==> config.mk <==
export PLATFORM = ihp-sg13g2
export DESIGN_NAME = comparador_serie_d_i
export DESIGN_NICKNAME = d
export VERILOG_FILES = /design/src/rtl/comparador_pkg.sv /design/src/rtl/celda_paso_d_i.sv /design/src/rtl/comparador_serie_d_i.sv
export SDC_FILE = /design/constraint.sdc
export NUM_CORES = 1
export LEC_CHECK = 0
export ABC_AREA = 0
export BUFFER_PORTS_ARGS = -buffer_cell sg13g2_buf_1
export CORE_MARGIN = 24
export CORE_UTILIZATION = 48
export DETAILED_ROUTE_END_ITERATION = 16
export PLACE_DENSITY = 0.75
export SLEW_MARGIN = 40
export SYNTH_ARGS = -nofsm -noshare
export SYNTH_HDL_FRONTEND = slang
export SYNTH_HIERARCHICAL = 1
export SYNTH_SLANG_ARGS = --single-unit
==> constraint.sdc <==
create_clock -name clk -period 0.8 [get_ports clk]
set_input_delay 0.04 -clock clk [delete_from_list [all_inputs] [get_ports clk]]
set_output_delay 0.04 -clock clk [all_outputs]
set_load 0.02 [all_outputs]
==> src/rtl/comparador_pkg.sv <==
// comparador_pkg
// Shared definitions for the serial magnitude comparator: FSM state type and
// the default values of the comparator parameters.
package comparador_pkg;

    typedef enum logic [1:0] {
        REPOSO,
        CALCULO,
        FIN
    } estado_t;

    localparam int unsigned ANCHO_DEF      = 8;
    localparam int unsigned PASO_DEF       = 1;
    localparam logic        ESTADO_INI_DEF = 1'b0;

endpackage

==> src/rtl/celda_paso_d_i.sv <==
// celda_paso_d_i
// Combinational chain of PASO comparator bit cells, bit 0 first.
// Each cell propagates x' = (~a & b) | (x & ~a) | (x & b), i.e. after the
// chain x_out is 1 when the processed slice of A is below that of B, or the
// slices are equal and x_in was 1.
// Ports:
//   a, b   [PASO-1:0] operand slices (LSB processed first)
//   x_in              carry into the least significant cell
//   x_out             carry out of the most significant cell
module celda_paso_d_i #(
    parameter int unsigned PASO = 1
) (
    input  logic [PASO-1:0] a,
    input  logic [PASO-1:0] b,
    input  logic            x_in,
    output logic            x_out
);

    logic x;

    always_comb begin
        x = x_in;
        for (int unsigned i = 0; i < PASO; i++) begin
            x = (~a[i] & b[i]) | (x & ~a[i]) | (x & b[i]);
        end
        x_out = x;
    end

endmodule

==> src/rtl/comparador_serie_d_i.sv <==
// comparador_serie_d_i
// Serial magnitude comparator, LSB first, PASO bits per cycle.
// On an accepted inicio both operands are captured and shifted through
// celda_paso_d_i for ANCHO/PASO cycles; the final carry is presented on p_x
// with a one-cycle valido pulse.
// Optional feature: define COMPARADOR_IGUAL_EN to build the equality flag
// driving igual; without it igual is tied to 0.
// Ports:
//   clk, rst      clock (rising edge), asynchronous active-high reset
//   inicio        start request, sampled only while listo=1
//   a_p, b_p      operands A and B [ANCHO-1:0]
//   listo         idle, ready to accept inicio
//   valido        one-cycle pulse, p_x/igual valid
//   p_x           1 when A<B, or A==B and ESTADO_INI=1 (held until next result)
//   igual         1 when A==B (held until next result)
module comparador_serie_d_i
    import comparador_pkg::*;
#(
    parameter int unsigned ANCHO      = ANCHO_DEF,
    parameter int unsigned PASO       = PASO_DEF,
    parameter logic        ESTADO_INI = ESTADO_INI_DEF
) (
    input  logic             clk,
    input  logic             rst,
    input  logic             inicio,
    input  logic [ANCHO-1:0] a_p,
    input  logic [ANCHO-1:0] b_p,
    output logic             listo,
    output logic             valido,
    output logic             p_x,
    output logic             igual
);

    localparam int unsigned CICLOS = ANCHO / PASO;
    localparam int unsigned CW     = $clog2(CICLOS + 1);
    localparam logic [CW-1:0] ULTIMO = CW'(CICLOS - 1);

    generate
        if (ANCHO < 2 || PASO < 1 || (ANCHO % PASO) != 0) begin : g_param_chk
            $error("comparador_serie_d_i: ANCHO must be >= 2 and a multiple of PASO");
        end
    endgenerate

    estado_t          estado, estado_sig;
    logic [ANCHO-1:0] a_q, b_q;
    logic [CW-1:0]    cnt;
    logic             x_q, x_sig;
    logic             p_x_q;
    logic             acepta, ultimo;

    celda_paso_d_i #(.PASO(PASO)) u_celdas (
        .a     (a_q[PASO-1:0]),
        .b     (b_q[PASO-1:0]),
        .x_in  (x_q),
        .x_out (x_sig)
    );

    always_ff @(posedge clk or posedge rst) begin
        if (rst) estado <= REPOSO;
        else     estado <= estado_sig;
    end

    always_comb begin
        estado_sig = estado;
        listo      = 1'b0;
        valido     = 1'b0;
        acepta     = 1'b0;
        ultimo     = 1'b0;
        case (estado)
            REPOSO: begin
                listo = 1'b1;
                if (inicio) begin
                    acepta     = 1'b1;
                    estado_sig = CALCULO;
                end
            end
            CALCULO: begin
                if (cnt == ULTIMO) begin
                    ultimo     = 1'b1;
                    estado_sig = FIN;
                end
            end
            FIN: begin
                valido     = 1'b1;
                estado_sig = REPOSO;
            end
            default: estado_sig = REPOSO;
        endcase
    end

    always_ff @(posedge clk or posedge rst) begin
        if (rst) begin
            a_q   <= '0;
            b_q   <= '0;
            cnt   <= '0;
            x_q   <= ESTADO_INI;
            p_x_q <= 1'b0;
        end else if (acepta) begin
            a_q <= a_p;
            b_q <= b_p;
            cnt <= '0;
            x_q <= ESTADO_INI;
        end else if (estado == CALCULO) begin
            a_q <= a_q >> PASO;
            b_q <= b_q >> PASO;
            cnt <= cnt + CW'(1);
            x_q <= x_sig;
            // Result register is loaded on the last slice so it is already
            // valid during FIN and then holds until the next operation ends.
            if (ultimo) p_x_q <= x_sig;
        end
    end

    assign p_x = p_x_q;

`ifdef COMPARADOR_IGUAL_EN
    logic eq_q, eq_sig, igual_q;

    assign eq_sig = eq_q & (a_q[PASO-1:0] == b_q[PASO-1:0]);

    always_ff @(posedge clk or posedge rst) begin
        if (rst) begin
            eq_q    <= 1'b1;
            igual_q <= 1'b0;
        end else if (acepta) begin
            eq_q <= 1'b1;
        end else if (estado == CALCULO) begin
            eq_q <= eq_sig;
            if (ultimo) igual_q <= eq_sig;
        end
    end

    assign igual = igual_q;
`else
    assign igual = 1'b0;
`endif

endmodule

# Word level (Yosys, flattened, before mapping)

Cells that the tools add are included.

Register bits after elaboration: 24
Bits of input ports: 19
Word-level logic and storage cells: 40

$add $sub $neg: 1
Eq/ne operators: 5
Muxes and demuxes: 17
Bitwise gates (word level): 7
Reductions and logical operators: 4

Operators by type and width:

| kind                                                             | number |
|---|---|
| 8-bit 2-to-1 mux                                                 | 4 |
| 1-bit 2-to-1 mux                                                 | 8 |
| 4-bit 2-to-1 mux                                                 | 2 |
| 4-bit by 1-bit adder with 4-bit output (second input constant)   | 1 |
| 4-bit by 3-bit == test with 1-bit output (second input constant) | 1 |
| 2-bit 2-to-1 mux                                                 | 2 |
| 2-bit != test (second input constant)                            | 2 |
| 2-bit case mux with 2 select lines                               | 1 |
| 1-bit bitwise AND                                                | 3 |
| 3-bit AND reduction                                              | 1 |
| 2-bit by 1-bit == test with 1-bit output (second input constant) | 1 |
| 2-bit == test (second input constant)                            | 1 |
| 2-bit logical NOT                                                | 1 |
| 1-bit inverter                                                   | 2 |
| 1-bit bitwise OR                                                 | 2 |
| 2-bit AND reduction                                              | 1 |
| 2-bit nonzero test                                               | 1 |

# Logic depth before layout (Yosys ltp)

Gate-level depths: netlist of the first run.

Word-level depth: 6
Gate-level depth with buffers: 6
Mapped depth without buffers: 4

# Modules after synthesis

The synthesis of the first run kept the hierarchy.

Modules (own cells, without submodules):

| module               | instances | cells an instance | area an instance (µm²) |
|---|---|---|---|
| comparador_serie_d_i | 1         | 108               | 1946.3 |
| celda_paso_d_i       | 1         | 3                 | 27.2 |

# Least setup slack after synthesis of the first run

No wires, ideal clock.

Path kind: reg2reg
Start point: register estado[0]
End point: register a_q[7]
Arrival: 0.764 ns
Slack: -0.091 ns
Cell stages (with the launch flop): 7
Path buffers: 2
Period minus slack after synthesis: 0.891 ns
Path through: dfrbpq_1 -> nor2_1 -> and2_1 -> buf_4 -> buf_8 -> nand2_1 -> o21ai_1

Longest elaborated chain between the ends: 3
Elaborated cells between the ends (all ways): 5

Ends and longest elaborated chain:

| element                                                       | line                        | source |
|---|---|---|
| start: declaration                                            | comparador_serie_d_i.sv:44  | `estado_t estado, estado_sig;` |
| start signal: assignment                                      | comparador_serie_d_i.sv:60  | `else estado <= estado_sig;` |
| 2-bit logical NOT                                             | comparador_serie_d_i.sv:69  | `case (estado)` |
| 1-bit 2-to-1 mux                                              | comparador_serie_d_i.sv:69  |  |
| 8-bit 2-to-1 mux / 2-bit nonzero test (equally long branches) | -                           |  |
| end signal: assignment                                        | comparador_serie_d_i.sv:99  | `a_q <= a_p;` |
| end signal: assignment                                        | comparador_serie_d_i.sv:104 | `a_q <= a_q >> PASO;` |
| end: declaration                                              | comparador_serie_d_i.sv:45  | `logic [ANCHO-1:0] a_q, b_q;` |

Parallel ways exist; a longest one is shown, timed or not.
A chain may end at the register's enable or synchronous reset.

# Worst setup path in the final report of the first run

Start point: register estado[1]
End point: register a_q[1]

The elaborated chain is that of the path after synthesis.

==> run summary, run 1 <==
- finished, final reports clean — result of the run
- 130 — number of nets produced by synthesis
- register to register — critical setup path kind
- 0.08 ns — Clock transition at path regs
- sg13g2_buf_2 — Clock Tree Root
- 1.68 mm — routed length on Metal3
- 0 — pins over their fanout limit
- 0.147 ns — transition at the pin with the smallest max-transition slack
- 0 — number of design rule violations left after detail routing
- 2 — deepest level of the CTS H-tree
- 0 — Fin. Hold Viols
- 0.00919 — multiplexer fraction of the synthesized cell area
- 0 — antenna violation net count after detailed routing
- 4 — Yosys warning total
- 5 — total CTS buffers
- register — Setup crit end kind
- 0 — Setup-failing EPs final
- 12600 um^2 — area enclosed by the die boundary
- 0.941 — Max transition margin
- 2440 um^2 — cell area after layout
- 0.278 — combinational group share of total power
- 0 — maximum capacitance violations
- 23.4 um — detail-routed net length per standard cell
- 0.0419 — GRT Total Usage
- 202 — # fillers
- 0.511 — Initial Util
- 0.596 — share of the yosys chip area belonging to registers
- 175 — nets@finish
- 111 — cells after synthesis
- 0.00943 ns — Hold Worst Slack
- 0 — Well Taps
- 0 — ANT cells
- 157 — number of standard cells in the layout, taps in and fillers out
- 0 — number of antenna violations at the first check in global routing
- 0.120 — compound-cell area share of the yosys netlist
- 0 — global route total overflow
- 2 — number of buffers on the longest clock path
- primary input to register — path type of the worst min-delay path
- 873 — detailed-route via count
- 0.990 — crit share post-route
- done — clock tree from TritonCTS
- 21 — input/output buffers
- 9 — maximum number of pins on one net before global-route repair
- simple AND/OR/NAND/NOR gates — largest family of logic cells by synthesized area
- 142 — dpl cells
- 0.89 ns — worst endpoint required time
- 1630 nW/um^2 — total power per unit cell area
- 104 nW — leakage power total
- 0.497 — Placer Congestion
- 0.253 — Sw Share
- 2.71 mm — half-perimeter wire length after placement
- 0.00912 ns — Final Skew
- 0.631 — Layout Utilization
- 3.97 mW — total power of the final layout
- 2.96 mW — internal cell power
- 23.4% — layout overhead on the synthesized area
- 0.207 — post-synthesis share of cell area spent on and, or, nand and nor gates
- 1970 um^2 — post-synth design cell area
- 3.67 mm — wire length after detailed routing
- sg13g2_dfrbpq_1 — area leader, netlist
- register — Startpoint Class
- 112 um — Die X
- 0 — max-slew violation count
- 6 — first drt pass iteration count
- 0.107 — fraction of power consumed by the clock network
- 23 — number of distinct standard cells referenced by the synthesized netlist
- 917 — via count of the first global-routing pass
- 0.596 — portion of synthesized cell area occupied by the leading cell type
- 8 — biggest fanout along the worst timing path
- 0.792 ns — shortest clock period the worst path allows after layout
- 112 um — die outline height
- 3860 um^2 — core region area
- 0.616 — sequential share of power
- 1.00 mW — reported net switching power
- 5.56 — average vias per placed instance
- yes — unrepaired setup endpoints after global routing
- 0.00735 — xor/xnor share of the synthesized area
- 2220 um^2 — Area after DPL
- 44 — violation count after the first detailed-routing iteration
- 1260 MHz — FMAX
- 0.21 ns — worst skew pair latency
- 1.97 mm — Metal2 wire length
- 5.69 mm — wire length of the first global-routing pass
- sg13g2_dfrbpq_1 (60%), sg13g2_nand2_1 (13%), sg13g2_a22oi_1 (7.7%) — ranking of synthesized cells by area
- 24 — TritonCTS sink count
- 0.0101 V — largest vdd supply drop
- 16 — cell row count
- 17.8 um^2 — average instance area after synthesis
- 24 — Seq cells post-synth
- 0.88 ns — endpoint arrival time on the critical path
- 0.248 — share of final-layout standard cells stronger than drive strength 1
- 23 — number of top-level design ports
- 23 um — Metal4 layer wire length in the routed design
-- sequential cells by signal, summed over array words and instances (netlist names) --
register,cells
x_q,1
cnt,4
a_q,8
b_q,8
p_x,1
estado,2
-- worst max-delay path, stage by stage, from the launching register on --
cell	delay, ns
sg13g2_dfrbpq_2	0.22
sg13g2_nor2_2	0.07
sg13g2_and2_2	0.17
sg13g2_buf_8	0.11
sg13g2_a22oi_1	0.07
sg13g2_nand2_1	0.04
-- final timing paths --
path                                 from  endpoint  slack [ns]  cells past startpoint
worst max-delay path            estado[1]    a_q[1]       0.008                      5
worst min-delay path               b_p[1]    b_q[1]       0.009                      3
worst max register to register  estado[1]    a_q[1]       0.008                      5
worst min register to register     b_q[3]    b_q[3]        0.30                      2
max in group asynchronous             rst    cnt[3]        0.45                      3
min in group asynchronous             rst    b_q[7]        0.13                      2
-- synth_stat cells, drive strengths merged --
cell type	number
nor2	6
nand3	2
buf	7
a21o	1
a22oi	14
dfrbpq	24
nor2b	1
o21ai	8
nand2b	3
inv	3
nand2	35
and2	1
tielo	1
mux2	1
xor2	1
or2	1
nor3	2
-- cell type report --
cell class / count / area, um^2 / area share
Sequential cell: 24 / 1180 / 0.485
Tie cell: 1 / 7.26 / 0.00298
Timing Repair Buffer: 45 / 441 / 0.181
Clock buffer: 8 / 67.1 / 0.0276
Multi-Input combinational cell: 76 / 724 / 0.297
Inverter: 3 / 16.3 / 0.00670
-- cell usage in the layout, fill, tap and decap left out, drive strengths merged --
master       count
tielo            1
xor2             1
buf             50
dfrbpq          24
a22oi           14
nand2           35
and2             1
nand3            2
nand2b           3
or2              1
a21o             1
nor2b            1
dlygate4sd3      3
nor2             6
inv              3
o21ai            8
nor3             2
mux2             1
-- routing by layer --
layer / part of all wire / global-route usage / up-vias
Metal1: - / - / 478
Metal4: 0.0063 / 0 / 0
Metal2: 0.54 / 0.104 / 386
Metal5: 0 / 0 / -
Metal3: 0.46 / 0.0681 / 9
-- timing repair --
action	4_1_cts	5_1_grt
setup endpoints to repair	17	24
hold buffers	2	1
setup buffers	0	4
pin swaps	0	16
gates resized for setup	1	20
hold endpoints to repair	2	1
-- cells by family (layout without fill, tap and decap cells) --
group | Yosys count | count (layout)
and+or+nand+nor | 51 | 51
DFF | 24 | 24
AOI/OAI and AO/OA | 23 | 23
buffers and inverters | 10 | 56
other | 1 | 1
xor gates and xnor gates | 1 | 1
muxes | 1 | 1
-- stage by stage --
step / setup TNS, ns / worst slack, ns
floorplan: 0 / 0.00483
global placement: 0 / 0.0136
detailed placement: -0.168 / -0.0292
CTS: 0 / 0.000363
global route: -0.265 / -0.0561
finish: 0 / 0.00816
-- power groups by stage --
stage | Combinational, mW | Sequential, mW | Clock (mW)
floorplan | 0.654 | 2.43 | 0
global placement | 0.938 | 2.44 | 0
detailed placement | 0.963 | 2.46 | 0
CTS | 0.976 | 2.43 | 0.434
global route | 1.22 | 2.47 | 0.483
finish | 1.10 | 2.44 | 0.423
No activity file was read; power rests on OpenSTA's default activity.
==> inputs of run 2 (changes only) <==
--- a/config.mk
+++ b/config.mk
@@ -5,12 +5,13 @@
 export SDC_FILE = /design/constraint.sdc
 export NUM_CORES = 1
 export LEC_CHECK = 0
-export ABC_AREA = 0
+export ABC_AREA = 1
 export BUFFER_PORTS_ARGS = -buffer_cell sg13g2_buf_1
 export CORE_MARGIN = 24
-export CORE_UTILIZATION = 48
+export CORE_UTILIZATION = 49
+export CTS_BUF_LIST = sg13g2_buf_16
 export DETAILED_ROUTE_END_ITERATION = 16
-export PLACE_DENSITY = 0.75
+export PLACE_DENSITY = 0.76
 export SLEW_MARGIN = 40
 export SYNTH_ARGS = -nofsm -noshare
 export SYNTH_HDL_FRONTEND = slang
==> run 2 against run 1 <==
  * Sequential share of layout area down 5.3 points
  * Clock skew fell by 0.0076 ns
  * Cell area is 12% higher
  * Synthesized cell count is 17% higher
  * Critical path depth rose by 2
  * Via count is 6.5% higher
  * Clock power rose to 3.0 times the previous value
  * Critical path type unchanged
  * Largest cell class unchanged
==> run summary, run 2 <==
- finished, final reports clean — result of the run
- 930 — detailed-route via count
- 192 — # fillers
- a_q (8), b_q (8), cnt (4) — top flop regs
- register — Setup crit end kind
- sg13g2_dfrbpq_1 (24), sg13g2_nand2_2 (22), sg13g2_nand2_1 (20) — top cells by instance count after synthesis
- 6.05 mm — wire length of the first global-routing pass
- 0.81 ns — worst endpoint required time
- 0 — number of design rule violations left after detail routing
- 0.0752 ns — Hold Worst Slack
- 0.300 — combinational group share of total power
- 0.0436 — GRT Total Usage
- 0 — pins over their fanout limit
- sg13g2_nand2_2 (32), sg13g2_buf_1 (31), sg13g2_dfrbpq_1 (22), sg13g2_a21oi_1 (16), sg13g2_nor2b_1 (14) — commonest cells after routing, fill and taps aside
- 0 ns — final-layout setup total negative slack
- 0 — Metal4 routing resource usage after global routing
- 0.288 — post-synthesis share of cell area spent on and, or, nand and nor gates
- 0 — antenna violation net count after detailed routing
- 0.13 ns — worst skew pair latency
- 0.231 — fraction of power consumed by the clock network
- 0.925 — Max transition margin
- sg13g2_dfrbpq_1 (54%), sg13g2_nand2_2 (11%), sg13g2_a21oi_1 (6.7%) — ranking of synthesized cells by area
- b_p[7] — startpoint of the most critical hold path
- 0 — max-slew violation count
- primary input to register — path type of the worst min-delay path
- 0.116 — global routing Metal2 resource utilization
- 2.92 mm — half-perimeter wire length after placement
- register to register — critical setup path kind
- 0 — xor/xnor share of the synthesized area
- 0.78 ns — endpoint arrival time on the critical path
- 20 — number of distinct standard cells referenced by the synthesized netlist
- 0.682 — Layout Utilization
- 2730 um^2 — cell area after layout
- b_q[1] — reg-to-reg endpoint
- 1180 um^2 — Storage cell area
- 0.0324 ns — final critical-path setup slack
- 0.768 ns — shortest clock period the worst path allows after layout
- simple AND/OR/NAND/NOR gates — largest family of logic cells by synthesized area
- 24 — TritonCTS sink count
- 4 — first drt pass iteration count
- 23 — number of top-level design ports
- done — clock tree from TritonCTS
- sg13g2_dfrbpq_1 — area leader, netlist
- 5 — total CTS buffers
- 102 nW — leakage power total
- 0.540 — Initial Util
- sg13g2_buf_16 — Clock Tree Root
- Metal2 — global route hottest layer
- 0 — Well Taps
- 0.0906 — compound-cell area share of the yosys netlist
- 2030 nW/um^2 — total power per unit cell area
- 13100 um^2 — area enclosed by the die boundary
- 0.19 ns — maximum single-stage delay on the critical path
- 2 — deepest level of the CTS H-tree
- 5.38 — average vias per placed instance
- 130 — cells after synthesis
- 5.54 mW — total power of the final layout
- 21 — input/output buffers
- 0.03 ns — reg-to-reg slack, setup
- 0.262 — Sw Share
- 9 — maximum number of pins on one net before global-route repair
- 0.188 ns — transition at the pin with the smallest max-transition slack
- 4.09 mW — internal cell power
- 26.3% — layout overhead on the synthesized area
- 149 — number of nets produced by synthesis
- estado[0] — r2r startpoint
- 0 — ANT cells
- estado[0] — CP startpoint
- 4 — Yosys warning total
- b_q[7] — Endpoint, Worst Hold
- 3 — number of stages on the worst hold path
- 173 — number of standard cells in the layout, taps in and fillers out
- 114 um — Die X
- yes — unrepaired setup endpoints after global routing
- 0.00604 ns — DP Worst Slack
- 0 — Fin. Hold Viols
- 8 — biggest fanout along the worst timing path
- 0 — global route total overflow
- 0.960 — crit share post-route
- 0.544 — portion of synthesized cell area occupied by the leading cell type
- 0.0497 V — largest vdd supply drop
- 2 — number of buffers on the longest clock path
- 70 — violation count after the first detailed-routing iteration
- 0.0650 — Metal3 Use GR
- 953 — via count of the first global-routing pass
- sg13g2_nand2_2 — cell repeated most along the worst path
- 0 — number of antenna violations at the first check in global routing
- register — Startpoint Class
- 0 — # hold bufs at CTS
- 0 — multiplexer fraction of the synthesized cell area
- 1.45 mW — reported net switching power
- 0.02 ns — Clock transition at path regs
- 3.86 mm — wire length after detailed routing
- 114 um — die outline height
- 0.00152 ns — Final Skew
- 16.6 um^2 — average instance area after synthesis
- sg13g2_dfrbpq_1 — prevailing post-synth register cell
- 22.3 um — detail-routed net length per standard cell
- 159 — dpl cells
- 24 — Seq cells post-synth
- 2360 um^2 — Area after DPL
- sg13g2_dfrbpq_1 — cell with the most instances after synthesis
- nor2_2 -> nand2_2 -> nand2_2 -> inv_4 -> buf_16 -> nand2_2 -> nand2_2 — cell chain of the critical path
- 0 — Setup-failing EPs final
- sg13g2_dfrbpq_2 — library cell contributing the largest single delay on the critical path
- 0.468 — sequential share of power
- 0.471 — Placer Congestion
- 16 — cell row count
- 1300 MHz — FMAX
- 4010 um^2 — core region area
- 0.544 — share of the yosys chip area belonging to registers
- 191 — nets@finish
- 858 um^2 — area of the multi-input gates
- 0.312 — share of final-layout standard cells stronger than drive strength 1
- sg13g2_nand2_2 — leading cell type in the layout, fill and taps excluded
- 2160 um^2 — post-synth design cell area
- 7 — cells on worst reg2reg path
- 0 — maximum capacitance violations
## run 2: cell types whose count changed after synthesis, sizes merged, moves of 3 or more
cell and delta:
a22oi -14, a21oi +17, nor2b +14, inv +8, o21ai -4, buf -3
nand2 +7
## run 2: cells by family after synthesis
group,Yosys count
flops,24
simple gates,69
buf+inv,15
compound gates,21
other cells,1
## run 2: per-layer routing
metal / routed length (um) / up-vias
Metal1: - / 511
Metal5: 0 / -
Metal3: 1570 / 21
Metal4: 97 / 0
Metal2: 2200 / 398
## run 2: worst max path at each step
| stage | end | cells past startpoint | slack, ns |
|---|---|---|---|
| 3_3_place_gp | cnt[2] | 5 | 0.04 |
| 2_1_floorplan | b_q[0] | 7 | -0.02 |
| 6_report | b_q[1] | 7 | 0.03 |
| 4_1_cts | b_q[4] | 6 | 0.02 |
| 3_5_place_dp | p_x | 5 | 0.006 |
| 5_1_grt | a_q[0] | 7 | -0.04 |
## run 2: cell type report
type                       count  share of cell area
tie                            1             0.00266
inverter                      11              0.0272
clock inverter                 3             0.00598
multi-input combinational     90               0.314
sequential                    24               0.432
clock buffer                   5              0.0831
timing repair buffer          39               0.135
## run 2: critical path, delay by kind of cell, from the launching register on
| kind | cells | cell delay, ns |
|---|---|---|
| flip-flops | 1 | 0.19 |
| AND/OR/NAND/NOR | 5 | 0.31 |
| buffers and inverters | 2 | 0.15 |
## run 2: what timing repair did
item | in CTS | in global routing
setup buffers | 0 | 6
pin swaps | 0 | 3
setup endpoints to repair | 2 | 18
gates resized for setup | 2 | 14
## run 2: power groups by stage
stage	clock network (mW)	logic (mW)	registers, mW
detailed placement	0	1.41	2.58
floorplan	0	1.14	2.54
global route	1.36	1.87	2.64
CTS	1.30	1.45	2.58
finish	1.28	1.66	2.60
global placement	0	1.35	2.56
==> inputs of run 3 (changes only) <==
--- a/config.mk
+++ b/config.mk
@@ -15,5 +15,4 @@
 export SLEW_MARGIN = 40
 export SYNTH_ARGS = -nofsm -noshare
 export SYNTH_HDL_FRONTEND = slang
-export SYNTH_HIERARCHICAL = 1
 export SYNTH_SLANG_ARGS = --single-unit
==> run 3 against run 2 <==
  * Die area is 0.19% lower
  * Critical endpoint is now a_q[6]
  * Area after synthesis fell by 0.34%
  * Largest power group unchanged
  * Clock skew is essentially flat
  * Worst hold slack worse by 0.0029 ns
  * Clock-buffer cell count stayed put
  * Cell count fell by 4.6%
  * Critical path depth is 1 lower
  * Combinational power shrank 11%
  * Synthesized cell count fell by 0.77%
==> run summary, run 3 <==
- 9 — maximum number of pins on one net before global-route repair
- 3.65 mm — wire length after detailed routing
- 0.14 ns — worst skew pair latency
- 19 — number of distinct standard cells referenced by the synthesized netlist
- 0 — ANT cells
- 0 — global route total overflow
- 971 — via count of the first global-routing pass
- 0 — maximum capacitance violations
- register — Startpoint Class
- 870 — detailed-route via count
- 102 nW — leakage power total
- 16.7 um^2 — average instance area after synthesis
- a_q[6] — CP Capture Point
- 8 — biggest fanout along the worst timing path
- sg13g2_buf_16 — Clock Tree Root
- 129 — cells after synthesis
- 2370 um^2 — Area after DPL
- 1.56 mm — routed length on Metal3
- 0.545 — portion of synthesized cell area occupied by the leading cell type
- sg13g2_buf_1 — leading cell type in the layout, fill and taps excluded
- 2.05 mm — Metal2 wire length
- estado[1] — CP startpoint
- inv_2 -> nand2_2 -> buf_2 -> nor2_1 -> a21oi_1 -> nand2_2 — cell chain of the critical path
- 156 — dpl cells
- 0 — antenna violation net count after detailed routing
- 0 ns — final-layout setup total negative slack
- a_q (8), b_q (8), cnt (4) — top flop regs
- 0.747 ns — shortest clock period the worst path allows after layout
- 5.27 — average vias per placed instance
- 0 — pins over their fanout limit
- sg13g2_dfrbpq_1 — area leader, netlist
- register — Setup crit end kind
- primary input to register — path type of the worst min-delay path
- 2160 um^2 — post-synth design cell area
- sg13g2_nand2_2 — cell repeated most along the worst path
- 0.273 — share of final-layout standard cells stronger than drive strength 1
- 0.02 ns — Clock transition at path regs
- sg13g2_dfrbpq_2 — library cell contributing the largest single delay on the critical path
- sg13g2_dfrbpq_1 — prevailing post-synth register cell
- 0.76 ns — endpoint arrival time on the critical path
- 4 — first drt pass iteration count
- 0 — Setup-failing EPs final
- 5.93 mm — wire length of the first global-routing pass
- 2050 nW/um^2 — total power per unit cell area
- 0.0161 V — largest vdd supply drop
- sg13g2_dfrbpq_1 (24), sg13g2_nand2_2 (23), sg13g2_nand2_1 (21) — top cells by instance count after synthesis
- 2620 um^2 — cell area after layout
- 0.538 — Initial Util
- 2.87 mm — half-perimeter wire length after placement
- 0.82 ns — worst endpoint required time
- 148 — number of nets produced by synthesis
- 1 — Yosys warning total
- 24 — TritonCTS sink count
- done — clock tree from TritonCTS
- 23 — number of top-level design ports
- 0.0440 — GRT Total Usage
- 0.918 — Max transition margin
- a_q[6] — reg-to-reg endpoint
- sg13g2_buf_1 (25), sg13g2_nand2_2 (24), sg13g2_dfrbpq_1 (22), sg13g2_nand2_1 (20), sg13g2_a21oi_1 (17) — commonest cells after routing, fill and taps aside
- 0 — max-slew violation count
- 4010 um^2 — core region area
- 3 — number of stages on the worst hold path
- yes — unrepaired setup endpoints after global routing
- 0.545 — share of the yosys chip area belonging to registers
- 1340 MHz — FMAX
- 0.205 ns — transition at the pin with the smallest max-transition slack
- 37 um — Metal4 layer wire length in the routed design
- register to register — critical setup path kind
- 0.05 ns — reg-to-reg slack, setup
- 114 um — Die X
- 0 — # hold bufs at CTS
- 5 — total CTS buffers
- sg13g2_dfrbpq_1 — cell with the most instances after synthesis
- 0.0529 ns — final critical-path setup slack
- 0.0471 ns — DP Worst Slack
- 16 — cell row count
- 114 um — die outline height
- estado[1] — r2r startpoint
- finished, final reports clean — result of the run
- 2 — deepest level of the CTS H-tree
- 13100 um^2 — area enclosed by the die boundary
- 183 — nets@finish
- 0.486 — Placer Congestion
- 21 — input/output buffers
- sg13g2_dfrbpq_1 (55%), sg13g2_nand2_2 (12%), sg13g2_a21oi_1 (7.2%) — ranking of synthesized cells by area
- 221 — # fillers
- 0 — number of design rule violations left after detail routing
- 0.00131 ns — Final Skew
- 22.1 um — detail-routed net length per standard cell
- 24 — Seq cells post-synth
- 0 — Fin. Hold Viols
- 0.934 — crit share post-route
- 0.19 ns — maximum single-stage delay on the critical path
- 6 — cells on worst reg2reg path
- 165 — number of standard cells in the layout, taps in and fillers out
- 0 — Well Taps
- 21.5% — layout overhead on the synthesized area
- 28 — violation count after the first detailed-routing iteration
- 2 — number of buffers on the longest clock path
- 0 — number of antenna violations at the first check in global routing
[run 3: changes by cell type in the layout (fill, tap and decap cells not counted), moves of 2 or more]
cell	delta
sg13g2_buf_1	-6
sg13g2_buf_2	-2
sg13g2_inv_1	-2
sg13g2_nand2_1	+10
sg13g2_nand2_2	-8
[run 3: worst min-delay path by stage]
stage | end | from
after detailed placement | b_q[7] | b_p[7]
final | b_q[7] | b_p[7]
after global placement | a_q[7] | a_p[7]
after CTS | b_q[7] | b_p[7]
after floorplan | a_q[7] | a_p[7]
after global routing | b_q[7] | b_p[7]
[run 3: routing by layer]
metal | vias up | global-route usage | part of all wire
Metal5 | - | 0 | 0
Metal4 | 0 | 0 | 0.010
Metal3 | 10 | 0.0695 | 0.43
Metal2 | 366 | 0.112 | 0.56
Metal1 | 494 | - | -
[run 3: final cells by class]
type                       instances  area, um^2  share of cell area
inverter                           9        59.9              0.0229
tie                                1        7.26             0.00277
timing repair buffer              32         299               0.114
clock buffer                       5         227              0.0866
sequential                        24        1180               0.450
multi-input combinational         91         831               0.317
clock inverter                     3        16.3             0.00623
[run 3: repair_timing]
action	CTS	global route
setup buffers	0	1
resized for setup	0	1
setup endpoints to repair	0	9
[run 3: kinds of logic (layout without fill, tap and decap cells)]
| family | after synthesis | in the layout | synth area share |
|---|---|---|---|
| AND/OR/NAND/NOR | 70 | 70 | 0.295 |
| buffers and inverters | 13 | 49 | 0.0673 |
| AO/OA/AOI/OAI | 21 | 21 | 0.0884 |
| flip-flops | 24 | 24 | 0.545 |
| other | 1 | 1 | 0.00337 |
[run 3: worst max-delay path, delay by kind of cell (launching register included)]
| kind | cells | cell delay (ns) |
|---|---|---|
| AOI/OAI and AO/OA | 1 | 0.10 |
| and+or+nand+nor | 3 | 0.17 |
| buffers and inverters | 2 | 0.17 |
| DFF | 1 | 0.19 |
[run 3: metrics by stage]
| stage | hold WS, ns | power [mW] | utilization |
|---|---|---|---|
| floorplan | 0.139 | 3.73 | - |
| global placement | 0.204 | 3.99 | 0.591 |
| detailed placement | 0.212 | 4.07 | 0.591 |
| CTS | 0.0628 | 5.38 | 0.651 |
| global route | 0.0745 | 5.66 | 0.654 |
| finish | 0.0723 | 5.36 | 0.654 |
[run 3: power breakdown]
part / switching, mW / internal, mW
registers: 0.204 / 2.40
clock network: 0.366 / 0.921
logic: 0.815 / 0.654
